$ cat config.mk
export PLATFORM = ihp-sg13g2
export DESIGN_NAME = floating_point_divider
export DESIGN_NICKNAME = d
export VERILOG_FILES = /design/src/rtl/fp16_pkg.sv /design/src/rtl/fp16_mant_divider.sv /design/src/rtl/floating_point_divider.sv
export SDC_FILE = /design/constraint.sdc
export NUM_CORES = 1
export LEC_CHECK = 0
export BUFFER_PORTS_ARGS = -buffer_cell sg13g2_buf_2
export CORE_ASPECT_RATIO = 1.4
export CORE_UTILIZATION = 40
export CTS_CLUSTER_DIAMETER = 80
export DETAILED_ROUTE_END_ITERATION = 16
export PLACE_DENSITY = 0.67
export SLEW_MARGIN = 20
export SYNTH_ARGS = -nofsm -noshare
export SYNTH_HDL_FRONTEND = slang
export SYNTH_SLANG_ARGS = --single-unit
$ cat constraint.sdc
create_clock -name clk -period 4.04 [get_ports clk]
set_clock_uncertainty 0.1 [all_clocks]
set_input_delay 0.202 -clock clk [delete_from_list [all_inputs] [get_ports clk]]
set_output_delay 0.202 -clock clk [all_outputs]
set_load 0.03 [all_outputs]
$ cat src/rtl/fp16_pkg.sv
// Shared binary16 definitions for the floating-point arithmetic blocks.
// Holds format constants, the common FSM state type and operand classification.
package fp16_pkg;

  localparam int EXP_W  = 5;
  localparam int MAN_W  = 10;
  localparam int BIAS   = 15;
  localparam int QUOT_W = 14;

  localparam logic [15:0] QNAN = 16'h7E00;
  localparam logic [15:0] PINF = 16'h7C00;

  typedef enum logic [1:0] {IDLE, DIVIDE, ROUND, DONE} state_t;

  typedef enum logic [1:0] {SP_NONE, SP_NAN, SP_INF, SP_ZERO} special_t;

  // Subnormals (exp == 0) classify as zero.
  function automatic special_t classify_div(input logic [15:0] x, input logic [15:0] y);
    logic x_zero, y_zero, x_inf, y_inf, x_nan, y_nan;
    x_zero = (x[14:10] == '0);
    y_zero = (y[14:10] == '0);
    x_inf  = (x[14:10] == '1) && (x[9:0] == '0);
    y_inf  = (y[14:10] == '1) && (y[9:0] == '0);
    x_nan  = (x[14:10] == '1) && (x[9:0] != '0);
    y_nan  = (y[14:10] == '1) && (y[9:0] != '0);
    if (x_nan || y_nan || (x_zero && y_zero) || (x_inf && y_inf)) return SP_NAN;
    else if (x_inf || y_zero)                                     return SP_INF;
    else if (x_zero || y_inf)                                     return SP_ZERO;
    else                                                          return SP_NONE;
  endfunction

endpackage

$ cat src/rtl/fp16_mant_divider.sv
// Restoring divider for 1.mantissa operands: one quotient bit per cycle, MSB first.
// A start pulse loads the operands; 14 bits follow on the next 14 rising edges.
module fp16_mant_divider
  import fp16_pkg::*;
(
  input  logic              clk,
  input  logic              reset,
  input  logic              i_start,
  input  logic [MAN_W:0]    i_dividend,
  input  logic [MAN_W:0]    i_divisor,
  output logic [QUOT_W-1:0] o_quot,
  output logic              o_rem_nz,
  output logic              o_done
);

  logic [MAN_W+1:0]  r_rem;
  logic [MAN_W:0]    r_div;
  logic [3:0]        r_cnt;
  logic              r_run;
  logic [QUOT_W-1:0] r_quot;

  logic              w_bit;
  logic [MAN_W+1:0]  w_diff;
  logic [MAN_W+1:0]  w_rem_next;

  // Remainder stays below twice the divisor, so the shifted value fits in 12 bits.
  // NOTE: every always_comb output is assigned on every path so no latch is inferred.
  always_comb begin
    w_diff     = r_rem - {1'b0, r_div};
    w_bit      = (r_rem >= {1'b0, r_div});
    w_rem_next = w_bit ? (w_diff << 1) : (r_rem << 1);
  end

  // NOTE: sequential state uses non-blocking assignments only, so all registers
  // update together from values sampled before the edge.
  always_ff @(posedge clk or posedge reset) begin
    if (reset) begin
      // NOTE: the datapath registers are few and small, so they are reset too,
      // which makes abort-and-restart behaviour fully deterministic.
      r_rem  <= '0;
      r_div  <= '0;
      r_cnt  <= '0;
      r_run  <= 1'b0;
      r_quot <= '0;
    end else if (i_start) begin
      r_rem  <= {1'b0, i_dividend};
      r_div  <= i_divisor;
      r_cnt  <= '0;
      r_run  <= 1'b1;
      r_quot <= '0;
    end else if (r_run) begin
      r_rem  <= w_rem_next;
      r_quot <= {r_quot[QUOT_W-2:0], w_bit};
      r_cnt  <= r_cnt + 4'd1;
      if (r_cnt == 4'(QUOT_W - 1)) r_run <= 1'b0;
    end
  end

  assign o_quot   = r_quot;
  assign o_rem_nz = |r_rem;
  assign o_done   = r_run && (r_cnt == 4'(QUOT_W - 1));

endmodule

$ cat src/rtl/floating_point_divider.sv
// IEEE-754 binary16 divider with a fixed 15-edge latency from the accepted start strobe.
// Unpacking, special cases and round-to-nearest-even live here; the mantissa loop is a sub-module.
module floating_point_divider
  import fp16_pkg::*;
#(
  parameter int DATA_WIDTH = 16
) (
  input  logic                  clk,
  input  logic                  reset,
  input  logic                  en,
  input  logic [DATA_WIDTH-1:0] a,
  input  logic [DATA_WIDTH-1:0] b,
  output logic [DATA_WIDTH-1:0] result,
  output logic                  valid,
  output logic                  busy
);

  state_t           r_state;
  logic             r_sign;
  logic [EXP_W-1:0] r_ea;
  logic [EXP_W-1:0] r_eb;
  special_t         r_special;

  logic              w_start;
  logic [QUOT_W-1:0] w_quot;
  logic              w_rem_nz;
  logic              w_div_done;

  logic              w_norm;
  logic [MAN_W:0]    w_mant;
  logic              w_guard;
  logic              w_sticky;
  logic              w_round_up;
  logic [MAN_W+1:0]  w_mant_r;
  logic [MAN_W-1:0]  w_frac;
  logic signed [6:0] w_exp;
  logic [15:0]       w_round_result;

  assign w_start = (r_state == IDLE) && en;

  fp16_mant_divider u_mant_div (
    .clk        (clk),
    .reset      (reset),
    .i_start    (w_start),
    .i_dividend ({|a[MAN_W+EXP_W-1:MAN_W], a[MAN_W-1:0]}),
    .i_divisor  ({|b[MAN_W+EXP_W-1:MAN_W], b[MAN_W-1:0]}),
    .o_quot     (w_quot),
    .o_rem_nz   (w_rem_nz),
    .o_done     (w_div_done)
  );

  // Quotient lies in (0.5, 2): a clear integer bit means one normalising shift.
  always_comb begin
    w_norm     = w_quot[QUOT_W-1];
    w_mant     = w_norm ? w_quot[13:3] : w_quot[12:2];
    w_guard    = w_norm ? w_quot[2] : w_quot[1];
    w_sticky   = (w_norm ? (w_quot[1] | w_quot[0]) : w_quot[0]) | w_rem_nz;
    w_round_up = w_guard & (w_sticky | w_mant[0]);
    w_mant_r   = {1'b0, w_mant} + {{MAN_W+1{1'b0}}, w_round_up};
    w_frac     = w_mant_r[MAN_W+1] ? w_mant_r[MAN_W:1] : w_mant_r[MAN_W-1:0];
    w_exp      = 7'(r_ea) - 7'(r_eb) + 7'(BIAS) - {6'd0, ~w_norm}
               + {6'd0, w_mant_r[MAN_W+1]};

    case (r_special)
      SP_NAN:  w_round_result = QNAN;
      SP_INF:  w_round_result = {r_sign, PINF[14:0]};
      SP_ZERO: w_round_result = {r_sign, 15'd0};
      default: begin
        if (w_exp <= 7'sd0)       w_round_result = {r_sign, 15'd0};
        else if (w_exp >= 7'sd31) w_round_result = {r_sign, PINF[14:0]};
        else                      w_round_result = {r_sign, w_exp[EXP_W-1:0], w_frac};
      end
    endcase
  end

  always_ff @(posedge clk or posedge reset) begin
    if (reset) begin
      r_state   <= IDLE;
      r_sign    <= 1'b0;
      r_ea      <= '0;
      r_eb      <= '0;
      r_special <= SP_NONE;
      result    <= '0;
      valid     <= 1'b0;
      busy      <= 1'b0;
    end else begin
      valid <= 1'b0;
      case (r_state)
        IDLE: begin
          if (en) begin
            r_sign    <= a[DATA_WIDTH-1] ^ b[DATA_WIDTH-1];
            r_ea      <= a[MAN_W+EXP_W-1:MAN_W];
            r_eb      <= b[MAN_W+EXP_W-1:MAN_W];
            r_special <= classify_div(a[15:0], b[15:0]);
            busy      <= 1'b1;
            r_state   <= DIVIDE;
          end
        end
        DIVIDE: begin
          if (w_div_done) r_state <= ROUND;
        end
        ROUND: begin
          result  <= w_round_result;
          valid   <= 1'b1;
          r_state <= DONE;
        end
        DONE: begin
          busy    <= 1'b0;
          r_state <= IDLE;
        end
        default: r_state <= IDLE;
      endcase
    end
  end

endmodule

==> results.json, run 1 <==
{
  "status": "finished, violations left",
  "route.metal4.wl_um": 676,
  "ys_top_cells_by_count": "dfrbpq_1, o21ai_1, nand2_1, a21oi_1, nor2_1",
  "slew_headroom_pct": 86.1,
  "grt_pass1_vias": 4296,
  "yosys.area.top_type": "dfrbpq_1",
  "routed.top_layer": "Metal4",
  "whs_ns": 0.0219,
  "fin_crit_sh_pct": 54.2,
  "hold_violations": 0,
  "cp_max_fo": 8,
  "leakage_nw": 739,
  "synth-main-ff-cell": "dfrbpq_1",
  "grt_overflow": 0,
  "synth_top_area_share_pct": 42.2,
  "pin_count": 53,
  "synth-seq-cells": 75,
  "wl_metal3_um": 6230,
  "grtUsageTotal_pct": 7.04,
  "dr.pass1.iters": 5,
  "cap_violations": 0,
  "grt_max_degree": 17,
  "hold-path-cell-count": 2,
  "finalPower_mw": 4.16,
  "final_layout_size_suffix_gt1_share_pct": 11.2,
  "avgSynthCellArea_um2": 14.8,
  "endpoint_kind": "register",
  "irDropWorstVdd_uv": 6750,
  "synthTopCellsByArea": "dfrbpq_1, o21ai_1, a21oi_1, mux2_1, nand2_1",
  "pre_cts_ws_ns": 1.89,
  "postRouteWirelength_um": 16600,
  "die_w_um": 160,
  "rsz0062_at_grt": "no",
  "fmax_mhz": 456,
  "yosys_warnings": 1,
  "violations": "max-fanout violations",
  "cts_sinks": 75,
  "min_period_ns": 2.19,
  "htree_levels": 4,
  "grt_pass1_wl_um": 27300,
  "drv_slew": 0,
  "taps": 0,
  "postPlaceCellArea_um2": 9110,
  "clk_pin_slew_ns": 0.03,
  "vias": 4392,
  "ant_nets": 0,
  "syn_nets": 625,
  "crit_type": "register to register",
  "die-area_um2": 33500,
  "hold_start": "a[10]",
  "port_buffers": 52,
  "dpl.hpwl_um": 13000,
  "worstPathRequired_ns": 4.12,
  "routedWlPerCell_um": 24.1,
  "tns_ns": 0,
  "drt-metal2-wl_um": 9720,
  "regToRegStartpoint": "u_mant_div.o_quot[13]",
  "final_area_um2": 10300,
  "first_iter_violations": 344,
  "initial_utilization_pct": 41.2,
  "ys_types": 35,
  "die_h_um": 210,
  "start_kind": "register",
  "gp_congestion": 0.507,
  "grt_antenna_before_repair": 0,
  "power.density_nw_per_um2": 404,
  "n_fill_cell": 1249,
  "cp.arrival_ns": 2.27,
  "reg2reg_setup_slack_ns": 1.85,
  "tightest_slew_ns": 0.347,
  "nets": 721,
  "drv_fanout": 1,
  "core_region_area_um2": 21100,
  "cts_tree": "built",
  "worst_slack_ns": 1.85,
  "ys_seq_area_share_pct": 42.2,
  "rows": 45,
  "antennaDiodeCount": 0,
  "area_delta_synth_final_pct": 18.1,
  "cts_buffer_depth": 2,
  "finalSetupViolations": 0,
  "numCtsBuffers": 17,
  "drc": 0,
  "hold_end": "r_ea[0]",
  "syn_inst": 590,
  "viasPerCell": 6.37,
  "r2r_end": "result[6]",
  "reg2regPathDepth": 11,
  "hold_class": "input port to register",
  "yosysMostFrequentCell": "dfrbpq_1",
  "clkLatencyLatePin_ns": 0.30,
  "synthesis.area_um2": 8720,
  "clock-root-buffer": "buf_8"
}
-- area by class of cell --
cell class	instances	area [um^2]	area share (%)
Clock buffer	17	749	7.28
Clock inverter	5	27.2	0.264
Inverter	30	163	1.59
Multi-Input combinational cell	447	4530	44.0
Sequential cell	75	3670	35.7
Timing Repair Buffer	115	1160	11.2
-- critical path, stage by stage (launching register included) --
cell and delay [ns]:
dfrbpq_1 0.26, buf_1 0.22, mux2_1 0.16, nand4_1 0.19
nor4_2 0.23, mux2_1 0.23, a21oi_2 0.09, a21oi_1 0.05
or4_1 0.20, nand3_1 0.08, buf_1 0.17, o21ai_1 0.09
-- where the power goes --
part,internal (mW),switching (mW)
Clock,0.596,0.250
Combinational,0.734,0.946
Sequential,1.44,0.194
-- per-layer routing --
layer / global-route usage, % / up-vias
Metal4: 0.121 / 0
Metal2: 20.3 / 1972
Metal1: - / 2283
Metal5: 0 / -
Metal3: 9.08 / 137
-- worst max path at each step --
stage,startpoint,to,slack (ns)
after detailed placement,u_mant_div.o_quot[13],result[1],1.89
after CTS,u_mant_div.o_quot[13],result[1],1.88
after floorplan,reset,busy,2.23
after global placement,u_mant_div.o_quot[13],result[1],2.00
after global routing,u_mant_div.o_quot[13],result[6],1.67
final,u_mant_div.o_quot[13],result[6],1.85
-- cell families after synthesis --
group,synth area share (%)
and+or+nand+nor,24.5
AOI/OAI and AO/OA,15.7
DFF,42.2
buffers and inverters,5.93
xor gates and xnor gates,6.16
muxes,5.62
-- cells in the final DEF (no fill, tap or decap), drive strengths merged --
| master | n |
|---|---|
| and2 | 25 |
| nor3 | 12 |
| mux2 | 27 |
| nand2 | 56 |
| nand3b | 4 |
| nand2b | 19 |
| o21ai | 62 |
| a22oi | 10 |
| xor2 | 16 |
| and3 | 4 |
| a221oi | 6 |
| a21oi | 56 |
| or2 | 5 |
| a21o | 7 |
| dlygate4sd3 | 25 |
| or4 | 3 |
| nor4 | 10 |
| and4 | 2 |
| buf | 107 |
| nor2 | 55 |
| dfrbpq | 75 |
| nand3 | 21 |
| inv | 35 |
| xnor2 | 21 |
| or3 | 3 |
| nor2b | 13 |
| nand4 | 10 |
-- stage by stage --
stage | std cells | utilization (%)
after detailed placement | 642 | 43.1
after floorplan | 590 | -
after global placement | 642 | 43.1
after global routing | 689 | 48.7
after CTS | 686 | 48.5
final | 689 | 48.7
-- state kept, by name, summed over array words and instances, names as in the netlist --
name	cells
busy	1
valid	1
r_sign	1
r_ea	5
u_mant_div.r_div	11
u_mant_div.o_quot	14
u_mant_div.r_cnt	4
r_eb	5
r_state	2
u_mant_div.r_run	1
u_mant_div.r_rem	12
r_special	2
result	16
-- repair_timing --
action	in CTS	in global routing
setup buffers	0	0
gates resized for setup	0	0
hold buffers	22	3
hold endpoints to repair	22	3
Note: power is estimated with default switching activity, not from simulation.
==> inputs of run 2 (changes only) <==
- ABC_AREA: not set -> 1
- PLACE_DENSITY: 0.67 -> 0.7
- clock period: 4.04 -> 1.9 ns (I/O delays scaled with it)
==> run 2 against run 1 <==
Compared with the run above:
- the flow finishes with violations (max-fanout violations, negative setup slack)
- worst hold slack improved by 0.026 ns
- sequential share of layout area decreased by 2.7 points
- flip-flop and latch count unchanged
- critical path type unchanged
==> results.json, run 2 <==
{
  "grt_use_metal4_pct": 0.745,
  "taps": 0,
  "status": "finished, violations left",
  "cp_max_fo": 6,
  "tightest_slew_ns": 0.385,
  "final_layout_size_suffix_gt1_share_pct": 17.7,
  "grt_overflow": 0,
  "drc": 0,
  "cts_tree": "built",
  "cp.arrival_ns": 2.39,
  "syn_nets": 601,
  "syn_inst": 566,
  "fin_crit_sh_pct": 122,
  "worstPathRequired_ns": 1.97,
  "crit_type": "register to register",
  "grt_util_metal2_pct": 23.3,
  "grt_pass1_wl_um": 28100,
  "clk_pin_slew_ns": 0.03,
  "pin_count": 53,
  "viasPerCell": 5.66,
  "regToRegStartpoint": "u_mant_div.o_quot[13]",
  "dr.pass1.iters": 4,
  "area_delta_synth_final_pct": 42.8,
  "layout_commonest_cell": "buf_1",
  "yosys.area.top_type": "dfrbpq_1",
  "slew_headroom_pct": 84.6,
  "hold_class": "input port to async pin",
  "grt_max_degree": 17,
  "die_w_um": 153,
  "numCtsBuffers": 17,
  "synth-seq-cells": 75,
  "grt_busiest_layer": "Metal2",
  "cap_violations": 0,
  "die-area_um2": 30700,
  "grt_antenna_before_repair": 0,
  "min_period_ns": 2.31,
  "largest_reg_flops": 16,
  "irDropWorstVdd_uv": 24900,
  "grt_pass1_vias": 4487,
  "initial_utilization_pct": 40.8,
  "postRouteWirelength_um": 17500,
  "htree_levels": 4,
  "endpoint_kind": "register",
  "synth-main-ff-cell": "dfrbpq_1",
  "die_h_um": 200,
  "reg2reg_setup_slack_ns": -0.41,
  "use_metal3_pct": 9.94,
  "cts_sinks": 75,
  "r2r_end": "result[12]",
  "fmax_mhz": 432,
  "drv_slew": 0,
  "synth_top_area_share_pct": 47.1,
  "dpl.hpwl_um": 12100,
  "rows": 43,
  "yosysMostFrequentCell": "nand2_1",
  "violations": "max-fanout violations, negative setup slack",
  "gp_congestion": 0.527,
  "rsz0062_at_grt": "yes",
  "ys_top_cells_by_count": "nand2_1, inv_1, dfrbpq_1, o21ai_1, nor2_1",
  "synthesis.area_um2": 7810,
  "nets": 856,
  "cts_buffer_depth": 2,
  "avgSynthCellArea_um2": 13.8,
  "vias": 4660,
  "ys_types": 28,
  "port_buffers": 52,
  "hold_violations": 0,
  "antennaDiodeCount": 0,
  "synthTopCellsByArea": "dfrbpq_1, nand2_1, o21ai_1, inv_1, nor2_1",
  "routedWlPerCell_um": 21.2,
  "core_region_area_um2": 19100,
  "yosys_warnings": 1,
  "worst_slack_ns": -0.415,
  "leakage_nw": 580,
  "finalSetupViolations": 27,
  "drv_fanout": 1,
  "grtUsageTotal_pct": 8.02,
  "top_register": "result",
  "pre_cts_ws_ns": -0.468,
  "n_fill_cell": 1032,
  "ant_nets": 0,
  "final_cell_mix": "buf_1, nand2_1, inv_1",
  "ys_seq_area_share_pct": 47.1,
  "reg2regPathDepth": 23,
  "start_kind": "register",
  "power.density_nw_per_um2": 936,
  "clock-root-buffer": "buf_8",
  "tns_ns": -10.04,
  "finalPower_mw": 10.4,
  "first_iter_violations": 335,
  "clkLatencyLatePin_ns": 0.29
}
==> run 2: cell count changes in the layout (fill, tap and decap cells not counted), sizes merged, moves of 6 or more <==
cell / before / now
buf: 107 / 239
nand2: 56 / 134
inv: 35 / 82
a21oi: 56 / 30
and2: 25 / 2
mux2: 27 / 8
xor2: 16 / 4
nand3: 21 / 30
dlygate4sd3: 25 / 33
nor2: 55 / 47
a221oi: 6 / 0
==> run 2: critical path, cell delays in order (launching register included) <==
cell and delay (ns):
dfrbpq_2 0.19, buf_2 0.08, nand2_2 0.05, inv_2 0.03, a21oi_2 0.03, nand3_1 0.06, nand4_1 0.13, nor3_2 0.11
nand4_1 0.15, nor3_2 0.11, buf_2 0.11, nand2_2 0.05, nand2_2 0.04, nand3_1 0.08, buf_4 0.11, nand3_1 0.08
nor2b_1 0.06, nand2b_1 0.06, nor2b_2 0.12, nand3_1 0.16, buf_1 0.12, nand2_1 0.05, nand2_2 0.05, a21oi_1 0.06
==> run 2: logic make-up (layout without fill, tap and decap cells) <==
group	count (synthesis)	count (layout)	share of synthesized area [%]
DFF	75	75	47.1
buffers and inverters	96	354	7.55
muxes	8	8	1.86
and+or+nand+nor	265	265	27.4
AOI/OAI and AO/OA	101	101	12.2
xor gates and xnor gates	21	21	3.90
==> run 2: worst max path at each step <==
| stage | from | to | slack [ns] | depth (start not counted) |
|---|---|---|---|---|
| floorplan | u_mant_div.o_quot[13] | result[0] | -0.32 | 18 |
| global placement | u_mant_div.o_quot[13] | result[4] | -0.29 | 22 |
| detailed placement | u_mant_div.o_quot[13] | result[0] | -0.47 | 22 |
| CTS | u_mant_div.o_quot[13] | result[0] | -0.45 | 23 |
| global route | u_mant_div.o_quot[13] | result[10] | -0.62 | 23 |
| finish | u_mant_div.o_quot[13] | result[12] | -0.41 | 23 |
==> run 2: metal layers <==
| layer | wire length (um) | part of all wire [%] | up-vias |
|---|---|---|---|
| Metal1 | - | - | 2397 |
| Metal2 | 10100 | 58 | 2073 |
| Metal3 | 6180 | 35 | 188 |
| Metal4 | 1160 | 6.7 | 2 |
| Metal5 | 1 | 0.0057 | - |
==> run 2: through the flow <==
| step | utilization [%] | cells | hold WS [ns] | instance area (um^2) |
|---|---|---|---|---|
| after floorplan | - | 566 | 0.0944 | 7900 |
| after global placement | 47.5 | 714 | 0.169 | 9090 |
| after detailed placement | 47.5 | 714 | 0.172 | 9090 |
| after CTS | 57.5 | 823 | 0.0656 | 11000 |
| after global routing | 58.3 | 824 | 0.0619 | 11100 |
| final | 58.3 | 824 | 0.0481 | 11100 |
==> run 2: final cells by class <==
cell class / instances / area (um^2) / share of cell area, %
clock buffers: 17 / 749 / 6.72
clock inverters: 5 / 27.2 / 0.244
inverters: 77 / 430 / 3.86
multi-input cells: 395 / 3720 / 33.4
flip-flops and latches: 75 / 3680 / 33.0
repair buffers: 255 / 2540 / 22.8
==> run 2: power by group <==
part	total [mW]	internal, mW	switching [mW]
combinational	5.29	2.60	2.69
sequential	3.35	3.09	0.259
clock	1.80	1.27	0.532
total	10.4	6.96	3.48
==> run 2: what timing repair did <==
item,4_1_cts,5_1_grt
setup buffers,63,11
resized for setup,33,25
hold endpoints to repair,32,0
endpoints found under the setup margin,27,27
pin swaps,22,21
hold buffers,33,0
==> inputs of run 3 (changes only) <==
--- a/config.mk
+++ b/config.mk
@@ -10,6 +10,7 @@
 export CORE_ASPECT_RATIO = 1.4
-export CORE_UTILIZATION = 40
+export CORE_UTILIZATION = 53
 export CTS_CLUSTER_DIAMETER = 80
 export DETAILED_ROUTE_END_ITERATION = 16
-export PLACE_DENSITY = 0.7
+export PLACE_DENSITY = 0.87
+export SETUP_SLACK_MARGIN = 0.05
 export SLEW_MARGIN = 20
--- a/constraint.sdc
+++ b/constraint.sdc
@@ -4,2 +4,2 @@
 set_output_delay 0.095 -clock clk [all_outputs]
-set_load 0.03 [all_outputs]
+set_load 0.01 [all_outputs]
==> run 3 against run 2 <==
Compared with the run above:
- the run still ends with max-fanout violations, negative setup slack unresolved
- flip-flop and latch count did not move
- die area is 20% lower
- cell count down 0.85%
- maximum frequency decreased by 13%
- highest routed layer unchanged
==> results.json, run 3 (synthesis results as in run 2) <==
{
  "numCtsBuffers": 17,
  "worst_slack_ns": -0.753,
  "area_delta_synth_final_pct": 41.5,
  "gp_congestion": 0.505,
  "first_iter_violations": 516,
  "crit_type": "register to register",
  "grt_antenna_before_repair": 0,
  "pre_cts_ws_ns": -0.454,
  "routedWlPerCell_um": 26.2,
  "dr.pass1.iters": 5,
  "status": "finished, violations left",
  "cp_max_fo": 8,
  "slew_headroom_pct": 85.2,
  "clkLatencyLatePin_ns": 0.30,
  "drv_fanout": 1,
  "drc": 0,
  "htree_levels": 4,
  "seqCellArea_um2": 3680,
  "antennaDiodeCount": 0,
  "vias": 5218,
  "core_region_area_um2": 14300,
  "multi_input_area_um2": 3720,
  "top_register": "result",
  "drv_slew": 0,
  "hold_violations": 0,
  "regToRegStartpoint": "u_mant_div.o_quot[13]",
  "grt_pass1_wl_um": 31700,
  "taps": 0,
  "clk_pin_slew_ns": 0.03,
  "reg2reg_setup_slack_ns": -0.75,
  "port_buffers": 52,
  "min_period_ns": 2.65,
  "fmax_mhz": 377,
  "tightest_slew_ns": 0.371,
  "violations": "max-fanout violations, negative setup slack",
  "r2r_end": "result[5]",
  "hold_class": "input port to async pin",
  "largest_reg_flops": 16,
  "initial_utilization_pct": 54.6,
  "nets": 849,
  "start_kind": "register",
  "dpl.hpwl_um": 12400,
  "postRouteWirelength_um": 21400,
  "reg2regPathDepth": 22,
  "cts_buffer_depth": 2,
  "worstPathRequired_ns": 1.96,
  "cp.arrival_ns": 2.72,
  "endpoint_kind": "register",
  "final_layout_size_suffix_gt1_share_pct": 17.7,
  "viasPerCell": 6.39,
  "final_cell_mix": "buf_1, nand2_1, inv_1",
  "grtUsageTotal_pct": 11.5,
  "crit_path_start": "u_mant_div.o_quot[13]",
  "rows": 37,
  "finalSetupViolations": 27,
  "ant_nets": 0,
  "cts_tree": "built",
  "cap_violations": 0,
  "n_fill_cell": 520,
  "clock-root-buffer": "buf_8",
  "rsz0062_at_grt": "yes",
  "grt_overflow": 0,
  "fin_crit_sh_pct": 140,
  "layout_commonest_cell": "buf_1",
  "die-area_um2": 24600,
  "die_w_um": 138,
  "cts_sinks": 75,
  "grt_pass1_vias": 4727,
  "pin_count": 53,
  "grt_max_degree": 17,
  "die_h_um": 179
}
[run 3: cell count changes in the layout (fill, tap and decap cells not counted), sizes merged]
| cell | delta |
|---|---|
| buf | -7 |
[run 3: worst max-delay path: stages, from the launching register on]
cell,delay (ns)
dfrbpq_2,0.21
buf_8,0.09
nand2_1,0.08
inv_2,0.05
a21oi_2,0.05
nand3_1,0.09
nand4_1,0.16
nor3_2,0.12
nand4_1,0.16
nor3_2,0.16
nand3_1,0.15
nand3_1,0.13
buf_2,0.10
nand3_1,0.16
nor2b_1,0.14
nand2_2,0.08
nand2_2,0.05
nand2_2,0.05
nand3_1,0.05
buf_4,0.10
nand2_2,0.06
buf_8,0.09
o21ai_1,0.08
[run 3: layout make-up]
type                       count  area share [%]
clock buffer                  17            6.78
timing repair buffer         248            22.1
sequential                    75            33.3
clock inverter                 5           0.246
inverter                      77            3.97
multi-input combinational    395            33.6
[run 3: what timing repair did]
item	in CTS	in global routing
endpoints found under the hold margin	32	0
endpoints found under the setup margin	27	27
gates resized for setup	23	33
pin swaps	19	18
hold buffers	33	0
setup buffers	50	11
cloned	0	0
[run 3: worst max path at each step]
stage / to / slack (ns) / cells after the start
global placement: result[5] / -0.27 / 20
global route: result[5] / -0.88 / 22
finish: result[5] / -0.75 / 22
detailed placement: result[5] / -0.45 / 19
floorplan: result[0] / -0.32 / 18
CTS: result[5] / -0.44 / 19
[run 3: per-layer routing]
metal | share of wire, % | GRT usage [%] | vias to the layer above | wire length, um
Metal5 | 0.11 | 0 | - | 23
Metal2 | 52 | 35.1 | 2370 | 11100
Metal4 | 16 | 2.25 | 7 | 3340
Metal1 | - | - | 2384 | -
Metal3 | 32 | 12.3 | 457 | 6890
[run 3: stage by stage]
| step | TNS (ns) | instance area [um^2] | hold slack (ns) | cells | util, % |
|---|---|---|---|---|---|
| 3_3_place_gp | -5.08 | 9060 | 0.170 | 712 | 63.4 |
| 2_1_floorplan | -5.09 | 7900 | 0.0944 | 566 | - |
| 5_1_grt | -20.05 | 11000 | 0.0269 | 817 | 77.3 |
| 4_1_cts | -9.08 | 10800 | 0.0139 | 814 | 75.7 |
| 6_report | -15.86 | 11000 | 0.0310 | 817 | 77.3 |
| 3_5_place_dp | -8.72 | 9060 | 0.173 | 712 | 63.4 |
Power of run 3 is left out: the tool's default activity adds up to more than one toggle a clock period on the data nets, which glitch-free logic cannot reach.
